[src/rtl/mlkem_pkg.sv]
// Shared ML-KEM constants and the coefficient type used by the decode stages.
package mlkem_pkg;

  localparam int Q        = 3329;
  localparam int N_COEFFS = 256;
  localparam int COEFF_W  = 12;

  typedef logic [COEFF_W-1:0] coeff_t;

endpackage

[src/rtl/byte_decode_stream_cond_sub_q.sv]
// Single conditional subtraction of Q: maps a 12-bit raw value in [0, 4095]
// into [0, Q-1].
module cond_sub_q
  import mlkem_pkg::*;
(
  input  coeff_t a_i,
  output coeff_t y_o
);

  localparam coeff_t Q_C = coeff_t'(Q);

  // Inputs never reach 2*Q, so one subtraction fully reduces them.
  function automatic coeff_t reduce_once(input coeff_t a);
    return (a >= Q_C) ? coeff_t'(a - Q_C) : a;
  endfunction

  assign y_o = reduce_once(a_i);

endmodule

[src/rtl/byte_decode_stream.sv]
// Streaming ByteDecode_d: unpacks an LSB-first byte stream into D-bit
// coefficients, reduced mod Q when D=12, framed every N_COEFFS coefficients.
module byte_decode_stream
  import mlkem_pkg::*;
#(
  parameter int D        = 12,
  parameter int N_COEFFS = mlkem_pkg::N_COEFFS,
  parameter int BUF_W    = 20
) (
  input  logic       clk_i,
  input  logic       rst_i,
  input  logic       in_valid_i,
  output logic       in_ready_o,
  input  logic [7:0] in_byte_i,
  output logic       out_valid_o,
  input  logic       out_ready_i,
  output coeff_t     out_coeff_o,
  output logic       out_last_o
);

  localparam logic [4:0] CNT_D    = 5'(D);
  localparam logic [7:0] LAST_IDX = 8'(N_COEFFS - 1);

  logic [BUF_W-1:0] buf_q, buf_d;
  logic [BUF_W-1:0] byte_ext;
  logic [4:0]       cnt_q, cnt_d;
  logic [7:0]       coeff_idx_q, coeff_idx_d;
  logic             accept, emit;
  logic [D-1:0]     raw;
  coeff_t           raw_ext;

  assign in_ready_o  = (cnt_q < CNT_D);
  assign out_valid_o = (cnt_q >= CNT_D);
  assign out_last_o  = out_valid_o && (coeff_idx_q == LAST_IDX);

  assign accept   = in_valid_i && in_ready_o;
  assign emit     = out_valid_o && out_ready_i;
  assign byte_ext = BUF_W'(in_byte_i);

  assign raw     = buf_q[D-1:0];
  assign raw_ext = COEFF_W'(raw);

  // Bit 0 of buf_q is the oldest stream bit; new bytes land just above the
  // valid bits, and an emitted coefficient is shifted out of the bottom.
  always_comb begin
    buf_d       = buf_q;
    cnt_d       = cnt_q;
    coeff_idx_d = coeff_idx_q;
    case ({accept, emit})
      2'b10: begin
        buf_d = buf_q | (byte_ext << cnt_q);
        cnt_d = cnt_q + 5'd8;
      end
      2'b01: begin
        buf_d = buf_q >> D;
        cnt_d = cnt_q - CNT_D;
      end
      2'b11: begin
        buf_d = (buf_q >> D) | (byte_ext << (cnt_q - CNT_D));
        cnt_d = cnt_q + 5'd8 - CNT_D;
      end
      default: ;
    endcase
    if (emit) begin
      coeff_idx_d = out_last_o ? 8'd0 : coeff_idx_q + 8'd1;
    end
  end

  always_ff @(posedge clk_i) begin
    if (rst_i) begin
      buf_q       <= '0;
      cnt_q       <= '0;
      coeff_idx_q <= '0;
    end else begin
      buf_q       <= buf_d;
      cnt_q       <= cnt_d;
      coeff_idx_q <= coeff_idx_d;
    end
  end

  // Only the 12-bit configuration can produce values >= Q.
  if (D == COEFF_W) begin : g_reduce
    cond_sub_q u_cond_sub_q (
      .a_i (raw_ext),
      .y_o (out_coeff_o)
    );
  end else begin : g_pass
    assign out_coeff_o = raw_ext;
  end

endmodule

[config.mk]
export PLATFORM = ihp-sg13g2
export DESIGN_NAME = byte_decode_stream
export DESIGN_NICKNAME = d
export VERILOG_FILES = /design/src/rtl/mlkem_pkg.sv /design/src/rtl/byte_decode_stream_cond_sub_q.sv /design/src/rtl/byte_decode_stream.sv
export SDC_FILE = /design/constraint.sdc
export NUM_CORES = 1
export LEC_CHECK = 0
export ABC_CLOCK_PERIOD_IN_PS = 1100
export BUFFER_PORTS_ARGS = -buffer_cell sg13g2_buf_4
export CAP_MARGIN = 15
export CORE_ASPECT_RATIO = 1.25
export CORE_UTILIZATION = 50
export DETAILED_ROUTE_END_ITERATION = 10
export PLACE_DENSITY = 0.72
export SETUP_SLACK_MARGIN = 0.5
export SLEW_MARGIN = 25
export SYNTH_ARGS = -nofsm -noshare
export SYNTH_HDL_FRONTEND = slang
export SYNTH_SLANG_ARGS = --single-unit
export TNS_END_PERCENT = 20
[constraint.sdc]
create_clock -name clk_i -period 1.1 [get_ports clk_i]
set_input_delay 0.11 -clock clk_i [delete_from_list [all_inputs] [get_ports clk_i]]
set_output_delay 0.11 -clock clk_i [all_outputs]
set_load 0.01 [all_outputs]
# [Word-level counts from Yosys, hierarchy flattened]
# Cells that the tools add are included.
[classes] addsub=5 multipliers=0 n_div=0 magnitude_cmp=3 eq_ne=4 n_shift=2 mux=4 n_bitwise=2 n_reduce_logical=4
[ops] operator="$pmux W20 S3" n=1
[ops] operator="$shl A8 B5 Y20" n=2
[ops] operator="$or A20 B20 Y20" n=1
[ops] operator="$or A8 B20 Y20" n=1
[ops] operator="$pmux W5 S3" n=1
[ops] operator="$ge A12 B12 Y1 const B" n=1
[ops] operator="$mux W12" n=1
[ops] operator="$sub A12 B12 Y12 const B" n=1
[ops] operator="$sub A5 B4 Y5 const B" n=2
[ops] operator="$add A8 B1 Y8 const B" n=1
[ops] operator="$eq A8 B8 Y1 const B" n=1
[ops] operator="$mux W8" n=1
[ops] operator="$add A5 B4 Y5 const B" n=1
[ops] operator="$ge A5 B4 Y1 const B" n=1
[ops] operator="$lt A5 B4 Y1 const B" n=1
[ops] operator="$eq A2 B2 Y1 const B" n=2
[ops] operator="$logic_and A1 B1 Y1" n=3
[ops] operator="$reduce_bool A3 Y1" n=1
[ops] operator="$eq A2 B1 Y1 const B" n=1
[word_totals] regBits=33 latch_bits=0 ram_bits=0 rom_bits=0 inputBits=12 out_inout_bits=15 mem_count=0

# [Longest topological paths before layout]
# Gate-level depths: netlist (run 1).
[logic_depth] depth_word=4 mapped_depth=7 mapped_depth_nobuf=4

# [Modules after synthesis]
# From an unflattened synthesis (run 1), not the netlist that was laid out.
[unflattened] cells_unflattened=202 hier_area_um2=3285.7
[modules_own_cells] mod="byte_decode_stream" instances=1 cells_each=154 area_per_inst_um2=2819.4 seq_area_each_um2=1518.7
[modules_own_cells] mod="cond_sub_q" instances=1 cells_each=48 area_per_inst_um2=466.3 seq_area_each_um2=0.0

# [Least setup slack after synthesis (run 1)]
# No wires, ideal clock.
[synth_path] path_kind="register to output" start="register buf_q[11]" end="output out_coeff_o[5]" arrival_time_ns=0.867 slack_ns=0.123 path_stages_with_launch=6 path_buffers=1 path_cell_list="dfrbpq_1 and2_2 buf_8 nand4_1 nor4_1 nand2b_1"
[synth_via] elab_chain_len=2
[synth_rtl] element="start, declared" line_no="byte_decode_stream.sv:24" text="logic [BUF_W-1:0] buf_q, buf_d;"
[synth_rtl] element="start signal, assigned" line_no="byte_decode_stream.sv:75" text="buf_q <= buf_d;"
[synth_rtl] element="$ge A12 B12 Y1" line_no="byte_decode_stream_cond_sub_q.sv:14" text="return (a >= Q_C) ? coeff_t'(a - Q_C) : a;"
[synth_rtl] element="$mux W12" line_no="byte_decode_stream_cond_sub_q.sv:14"
[synth_rtl] element="end, declared" line_no="byte_decode_stream.sv:17" text="output coeff_t out_coeff_o,"
# Every way passes these cells.

# [Worst setup path after layout (run 1)]
[layout_path] start="register buf_q[3]" end="output out_coeff_o[11]"
[layout_via] elab_chain_len=2 elab_cells_between_ends=3 cone_classes="1 x add/sub; 1 x order compare; 1 x mux"
[layout_rtl] element="$sub A12 B12 Y12 / $ge A12 B12 Y1 (equally long branches)" line_no="byte_decode_stream_cond_sub_q.sv:14"
[layout_rtl] element="$mux W12 (*)" line_no="byte_decode_stream_cond_sub_q.sv:14"
# Mark *: on every way between the ends. The rest lies on a longest branch, timed or not.

==> results of run 1 <==
==> power groups by stage <==
stage | Clock (uW) | Combinational (uW) | Sequential, uW
2_1_floorplan | 0 | 184 | 1630
3_3_place_gp | 0 | 316 | 1630
3_5_place_dp | 0 | 317 | 1630
4_1_cts | 656 | 386 | 1620
5_1_grt | 703 | 447 | 1620
6_report | 642 | 404 | 1620
==> metrics by stage <==
| step | instance area (um2) | total power [uW] | setup TNS, ns | worst slack [ns] | util (%) |
|---|---|---|---|---|---|
| after floorplan | 3455 | 1816 | 0 | 0.1288 | - |
| after global placement | 3894 | 1948 | 0 | 0.08796 | 63.04 |
| after detailed placement | 3894 | 1950 | 0 | 0.07173 | 63.04 |
| after CTS | 4420 | 2660 | -1.140 | -0.1279 | 71.56 |
| after global routing | 4502 | 2773 | -2.590 | -0.2487 | 72.88 |
| final | 4502 | 2666 | -1.532 | -0.1633 | 72.88 |
==> cell usage after synthesis, types with 7 or more instances <==
cell type	count	area [um2]
a221oi_1	9	130.6
a21oi_1	14	127.0
o21ai_1	9	81.65
xor2_1	9	130.6
nand4_1	7	76.20
dfrbpq_1	31	1519
nor2_1	28	203.2
nand2_1	10	72.58
and2_1	8	72.58
nor3_1	13	117.9
==> final cells by class <==
type                    count  area, um2  area share, %
flip-flops and latches     31       1540          34.22
repair buffers             71      845.5          18.78
inverters                   6      32.66         0.7255
multi-input cells         149       1678          37.28
clock inverters             1      5.443         0.1209
tie cells                  31      225.0          4.998
clock buffers              15      174.2          3.869
==> worst max path at each step <==
stage | endpoint | depth (start not counted) | slack, ns | from
2_1_floorplan | out_coeff_o[6] | 5 | 0.13 | buf_q[10]
3_3_place_gp | out_coeff_o[6] | 6 | 0.09 | buf_q[10]
3_5_place_dp | out_coeff_o[6] | 6 | 0.07 | buf_q[10]
4_1_cts | out_coeff_o[10] | 6 | -0.13 | buf_q[3]
5_1_grt | out_coeff_o[11] | 6 | -0.25 | buf_q[3]
6_report | out_coeff_o[11] | 6 | -0.16 | buf_q[3]
==> critical path, cell delays in order (launching register included) <==
cell      delay [ns]
dfrbpq_2        0.20
nor4_2          0.15
nand4_1         0.16
buf_2           0.12
a21o_1          0.14
a21oi_2         0.09
buf_8           0.08
==> cells by family after synthesis <==
group,Yosys count
flip-flops,31
AND/OR/NAND/NOR,94
multiplexers,5
other,1
XOR/XNOR,9
buffers and inverters,17
AO/OA/AOI/OAI,41
==> metal layers <==
| metal | vias to the layer above | GRT usage (%) | wire [um] |
|---|---|---|---|
| Metal4 | 0 | 0 | 465 |
| Metal2 | 696 | 21.00 | 3889 |
| Metal5 | - | 0 | 0 |
| Metal1 | 907 | - | - |
| Metal3 | 65 | 8.613 | 2171 |
==> registers in the layout, indices dropped and copies added (netlist names) <==
signal and count:
cnt_q 3, coeff_idx_q 8, buf_q 20
==> repair_timing <==
item                                    4_1_cts  5_1_grt
setup buffers                                15        3
pin swaps                                    51       36
endpoints found under the setup margin       46       46
resized for setup                            49       15
==> results.yml, run 1 <==
routing:
  final_antenna_net_count: 0
  vias: 1668
  drc: 0
  wl_mm: 6.525
  routed_via_density: 5.487
  first_iter_violations: 159
  routedWlPerCell_um: 21.46
  dr.pass1.iters: 4
finish:
  final_cell_mix: "buf_1 (33), tiehi (31), buf_4 (31)"
  area_delta_synth_final_pct: 41.13
  nNetsFinal: 311
  instances_no_fill: 304
  nFillCells: 297
  final_common_cell: "buf_1"
  drive_gt1_share_pct: 33.88
  n_antenna_cell: 0
run_status:
  violations: "setup timing"
  status: "finished with violations"
clock_tree:
  cts-root-buf: "buf_4"
  clk_latency_ns: 0.22
  ctsHoldBuffers: 0
  clk_path_buf_depth: 2
  cts_htree_levels: 3
  numCtsBuffers: 9
  path_clk_slew_ns: 0.04
  cts_tree: "done"
  cts_sinks: 31
synthesis:
  ys_seq_elements: 31
  synth.distinct_cells: 30
  synthXorXnorAreaFrac_pct: 4.096
  synth_comb_area_leader: "simple AND/OR/NAND/NOR gates"
  ys_warn_count: 1
  syn_inst: 198
  synthSimpleGateAreaFrac_pct: 26.00
  post_synth_mux_area_share_pct: 2.844
  syn_area_um2: 3190
  synth-main-ff-cell: "dfrbpq_1"
  synth-compound-area-share_pct: 14.16
  synth_seq_area_share_pct: 47.61
  synth.avg_cell_area_um2: 16.11
worst_hold_path:
  hold_path.class: "in -> reg"
  hp-start: "rst_i"
  whs_endpoint: "cnt_q[4]"
  hold-path-cell-count: 2
worst_setup_path:
  worst_setup_path_start_kind: "flop"
  rr_startpoint: "cnt_q[3]"
  crit_fanout: 4
  ff2ff_setup_slack_ns: 0.11
  critPathKind: "reg -> out"
  reg2reg_to: "coeff_idx_q[2]"
  cp-end-kind: "output pin"
  required_ns: 0.99
  reg2reg_depth: 5
  crit_arrival_ns: 1.15
die:
  die_w_um: 106.4
  taps: 0
  dieArea_um2: 13230
  chipHeight_um: 124.3
  placementRows: 23
  io_pins: 27
  start_util_pct: 51.65
  core_area_um2: 6176
global_route:
  antenna_found_initial: 0
  grt_pass1_vias: 1598
  grt_overflow_total: 0
  grt_start_max_net_pins: 9
  grt_pass1_wl_mm: 10.09
  grt_use_total_pct: 7.093
placed_design:
  hpwl_mm: 4.766
  dp_cells: 270
  gp_congestion: 0.4618
  io_buffers: 26
sta:
  period_share_pct: 114.8
  rsz0062_at_grt: "yes"
  min_period_ns: 1.263
  max_clock_freq_mhz: 791.6
  hold_slack_ns: 0.05202
  finalHoldViolCount: 0
  clock_skew_ns: 0.004292
  drv_fanout: 0
  finalMaxSlewViolations: 0
  tightest_slew_ns: 0.1883
  slew_headroom_pct: 92.49
  fin_ws_ns: -0.1633
  setup_viol: 12
power_and_ir_drop:
  intPower_uw: 2157
  switchingPower_uw: 508.0
  powerDensity_nw_per_um2: 592.1
  p_seq_share_pct: 60.8
  clock_power_share_pct: 24.1
  peakVddDrop_mv: 3.349
  switching_share_pct: 19.06
  pwr-share-comb_pct: 15.2
  power.static_leakage_uw: 0.1332
run:
  maxCapViolCount: 0
No activity file was read; power rests on OpenSTA's default activity.
==> inputs of run 2 (changes only) <==
--- a/config.mk
+++ b/config.mk
@@ -5,13 +5,13 @@
 export SDC_FILE = /design/constraint.sdc
 export NUM_CORES = 1
 export LEC_CHECK = 0
-export ABC_CLOCK_PERIOD_IN_PS = 1100
+export ABC_CLOCK_PERIOD_IN_PS = 1500
 export BUFFER_PORTS_ARGS = -buffer_cell sg13g2_buf_4
 export CAP_MARGIN = 15
 export CORE_ASPECT_RATIO = 1.25
 export CORE_UTILIZATION = 50
 export DETAILED_ROUTE_END_ITERATION = 10
-export PLACE_DENSITY = 0.72
+export PLACE_DENSITY = 0.73
 export SETUP_SLACK_MARGIN = 0.5
 export SLEW_MARGIN = 25
 export SYNTH_ARGS = -nofsm -noshare
==> constraint.sdc (replaced) <==
create_clock -name clk_i -period 1.5 [get_ports clk_i]
set_input_delay 0.15 -clock clk_i [delete_from_list [all_inputs] [get_ports clk_i]]
set_output_delay 0.15 -clock clk_i [all_outputs]
set_load 0.01 [all_outputs]
==> results.yml, run 2 (same netlist as run 1, synthesis figures left out) <==
worst_setup_path:
  reg2reg_depth: 6
  rr_startpoint: "cnt_q[3]"
  required_ns: 1.35
  crit_fanout: 4
  worst_setup_path_start_kind: "flop"
  ff2ff_setup_slack_ns: 0.37
  cp_top_family: "simple AND/OR/NAND/NOR gates"
  cp-end-kind: "output pin"
  cp.depth: 6
  cp_slowest_cell: "dfrbpq_2"
  reg2reg_to: "buf_q[7]"
  worst-path-buf-inv: 2
  critPathKind: "reg -> out"
  path_cells: "nor4_2, nand4_1, buf_2, a21o_1, a21oi_2, buf_8"
  crit_arrival_ns: 1.13
  critical_path.max_stage_delay_ns: 0.19
global_route:
  grt_use_total_pct: 6.982
  grt_pass1_wl_mm: 10.02
  grt_start_max_net_pins: 9
  antenna_found_initial: 0
  grt_pass1_vias: 1593
  grt_overflow_total: 0
power_and_ir_drop:
  peakVddDrop_mv: 3.423
  pwr-share-comb_pct: 14.3
  clock_power_share_pct: 22.2
  intPower_uw: 1516
  switchingPower_uw: 356.3
  p_seq_share_pct: 63.5
  power.static_leakage_uw: 0.1443
  powerDensity_nw_per_um2: 445.0
  switching_share_pct: 19.03
  power_uw: 1872
finish:
  final_common_cell: "buf_4"
  final_cell_mix: "buf_4 (33), tiehi (31), buf_1 (30)"
  reg_top3: "buf_q: 20 flops, coeff_idx_q: 8 flops, cnt_q: 3 flops"
  largest_reg_flops: 20
  drive_gt1_share_pct: 23.10
  multi_input_area_um2: 1589
  area_delta_synth_final_pct: 31.91
  nNetsFinal: 303
  top_register: "buf_q"
  nFillCells: 321
  seq_area_um2: 1533
  n_antenna_cell: 0
routing:
  metal4WireLength_um: 190
  drc: 0
  final_antenna_net_count: 0
  first_iter_violations: 129
  vias: 1699
  wl_mm: 6.287
  dr.pass1.iters: 4
  wl_metal3_mm: 2.467
  routedWlPerCell_um: 21.68
  wl_metal2_mm: 3.629
  routed_via_density: 5.859
worst_hold_path:
  hp-start: "rst_i"
  hold-path-cell-count: 2
  hold_path.class: "in -> reg"
  whs_endpoint: "cnt_q[2]"
clock_tree:
  ctsHoldBuffers: 0
  cts_tree: "done"
  cts_htree_levels: 3
  cts-root-buf: "buf_4"
  clk_latency_ns: 0.22
  clk_path_buf_depth: 2
  numCtsBuffers: 9
  cts_sinks: 31
  path_clk_slew_ns: 0.04
sta:
  setup_viol: 0
  tightest_slew_ns: 0.2809
  drv_fanout: 0
  max_clock_freq_mhz: 782.4
  min_period_ns: 1.278
  period_share_pct: 85.21
  finalHoldViolCount: 0
  slew_headroom_pct: 88.80
  rsz0062_at_grt: "yes"
  setup-tns-final_ns: 0
  clock_skew_ns: 0.004379
  finalMaxSlewViolations: 0
placed_design:
  hpwl_mm: 4.544
  io_buffers: 26
  gp_congestion: 0.4643
die:
  core_area_um2: 6176
  io_pins: 27
  chipHeight_um: 124.3
  start_util_pct: 51.65
  placementRows: 23
  die_w_um: 106.4
  dieArea_um2: 13230
  taps: 0
run:
  maxCapViolCount: 0
run_status:
  status: "completed"
run 2: changes by cell type in the layout (fill, tap and decap cells not counted), moves of 4 or more:
cell	previous run	this run
a21oi_1	5	10
a21oi_2	10	5
buf_2	13	6
buf_8	9	3
dfrbpq_1	19	23
dfrbpq_2	12	8
nor2_1	19	27
nor2_2	10	2
run 2: worst max path at each step:
stage	start	end
CTS	buf_q[2]	out_coeff_o[10]
global route	buf_q[2]	out_coeff_o[11]
detailed placement	buf_q[4]	out_coeff_o[10]
floorplan	buf_q[11]	out_coeff_o[6]
finish	buf_q[2]	out_coeff_o[10]
global placement	buf_q[4]	out_coeff_o[11]
run 2: layer usage:
metal | vias up | share of wire [%] | track usage (%)
Metal3 | 29 | 39 | 8.952
Metal4 | 0 | 3.0 | 0.2122
Metal1 | 879 | - | -
Metal2 | 791 | 58 | 19.87
Metal5 | - | 0 | 0
run 2: timing repair:
action | CTS | global route
resized for setup | 21 | 8
setup buffers | 21 | 7
setup endpoints to repair | 36 | 45
pin swaps | 11 | 6
hold endpoints to repair | 0 | 0
run 2: final cells by class:
| type | count | area share (%) |
|---|---|---|
| Inverter | 6 | 0.7762 |
| Sequential cell | 31 | 36.44 |
| Timing Repair Buffer | 63 | 16.43 |
| Multi-Input combinational cell | 149 | 37.77 |
| Clock inverter | 1 | 0.1294 |
| Clock buffer | 9 | 3.105 |
| Tie cell | 31 | 5.347 |
run 2: metrics by stage:
stage / hold WS, ns / cells / util, % / cell area, um2 / worst slack [ns]
6_report: 0.09560 / 290 / 68.13 / 4208 / 0.2218
5_1_grt: 0.08640 / 290 / 68.13 / 4208 / 0.1414
4_1_cts: 0.09207 / 283 / 66.57 / 4111 / 0.2473
3_5_place_dp: 0.2674 / 252 / 60.25 / 3721 / 0.2554
3_3_place_gp: 0.2653 / 252 / 60.25 / 3721 / 0.2770
2_1_floorplan: 0.2554 / 228 / - / 3407 / 0.4851
run 2: power by group through the flow:
stage / sequential [uW] / combinational, uW / clock, uW
floorplan: 1190 / 130 / 0
global placement: 1200 / 209 / 0
detailed placement: 1200 / 209 / 0
CTS: 1190 / 248 / 422
global route: 1190 / 294 / 458
finish: 1190 / 267 / 415
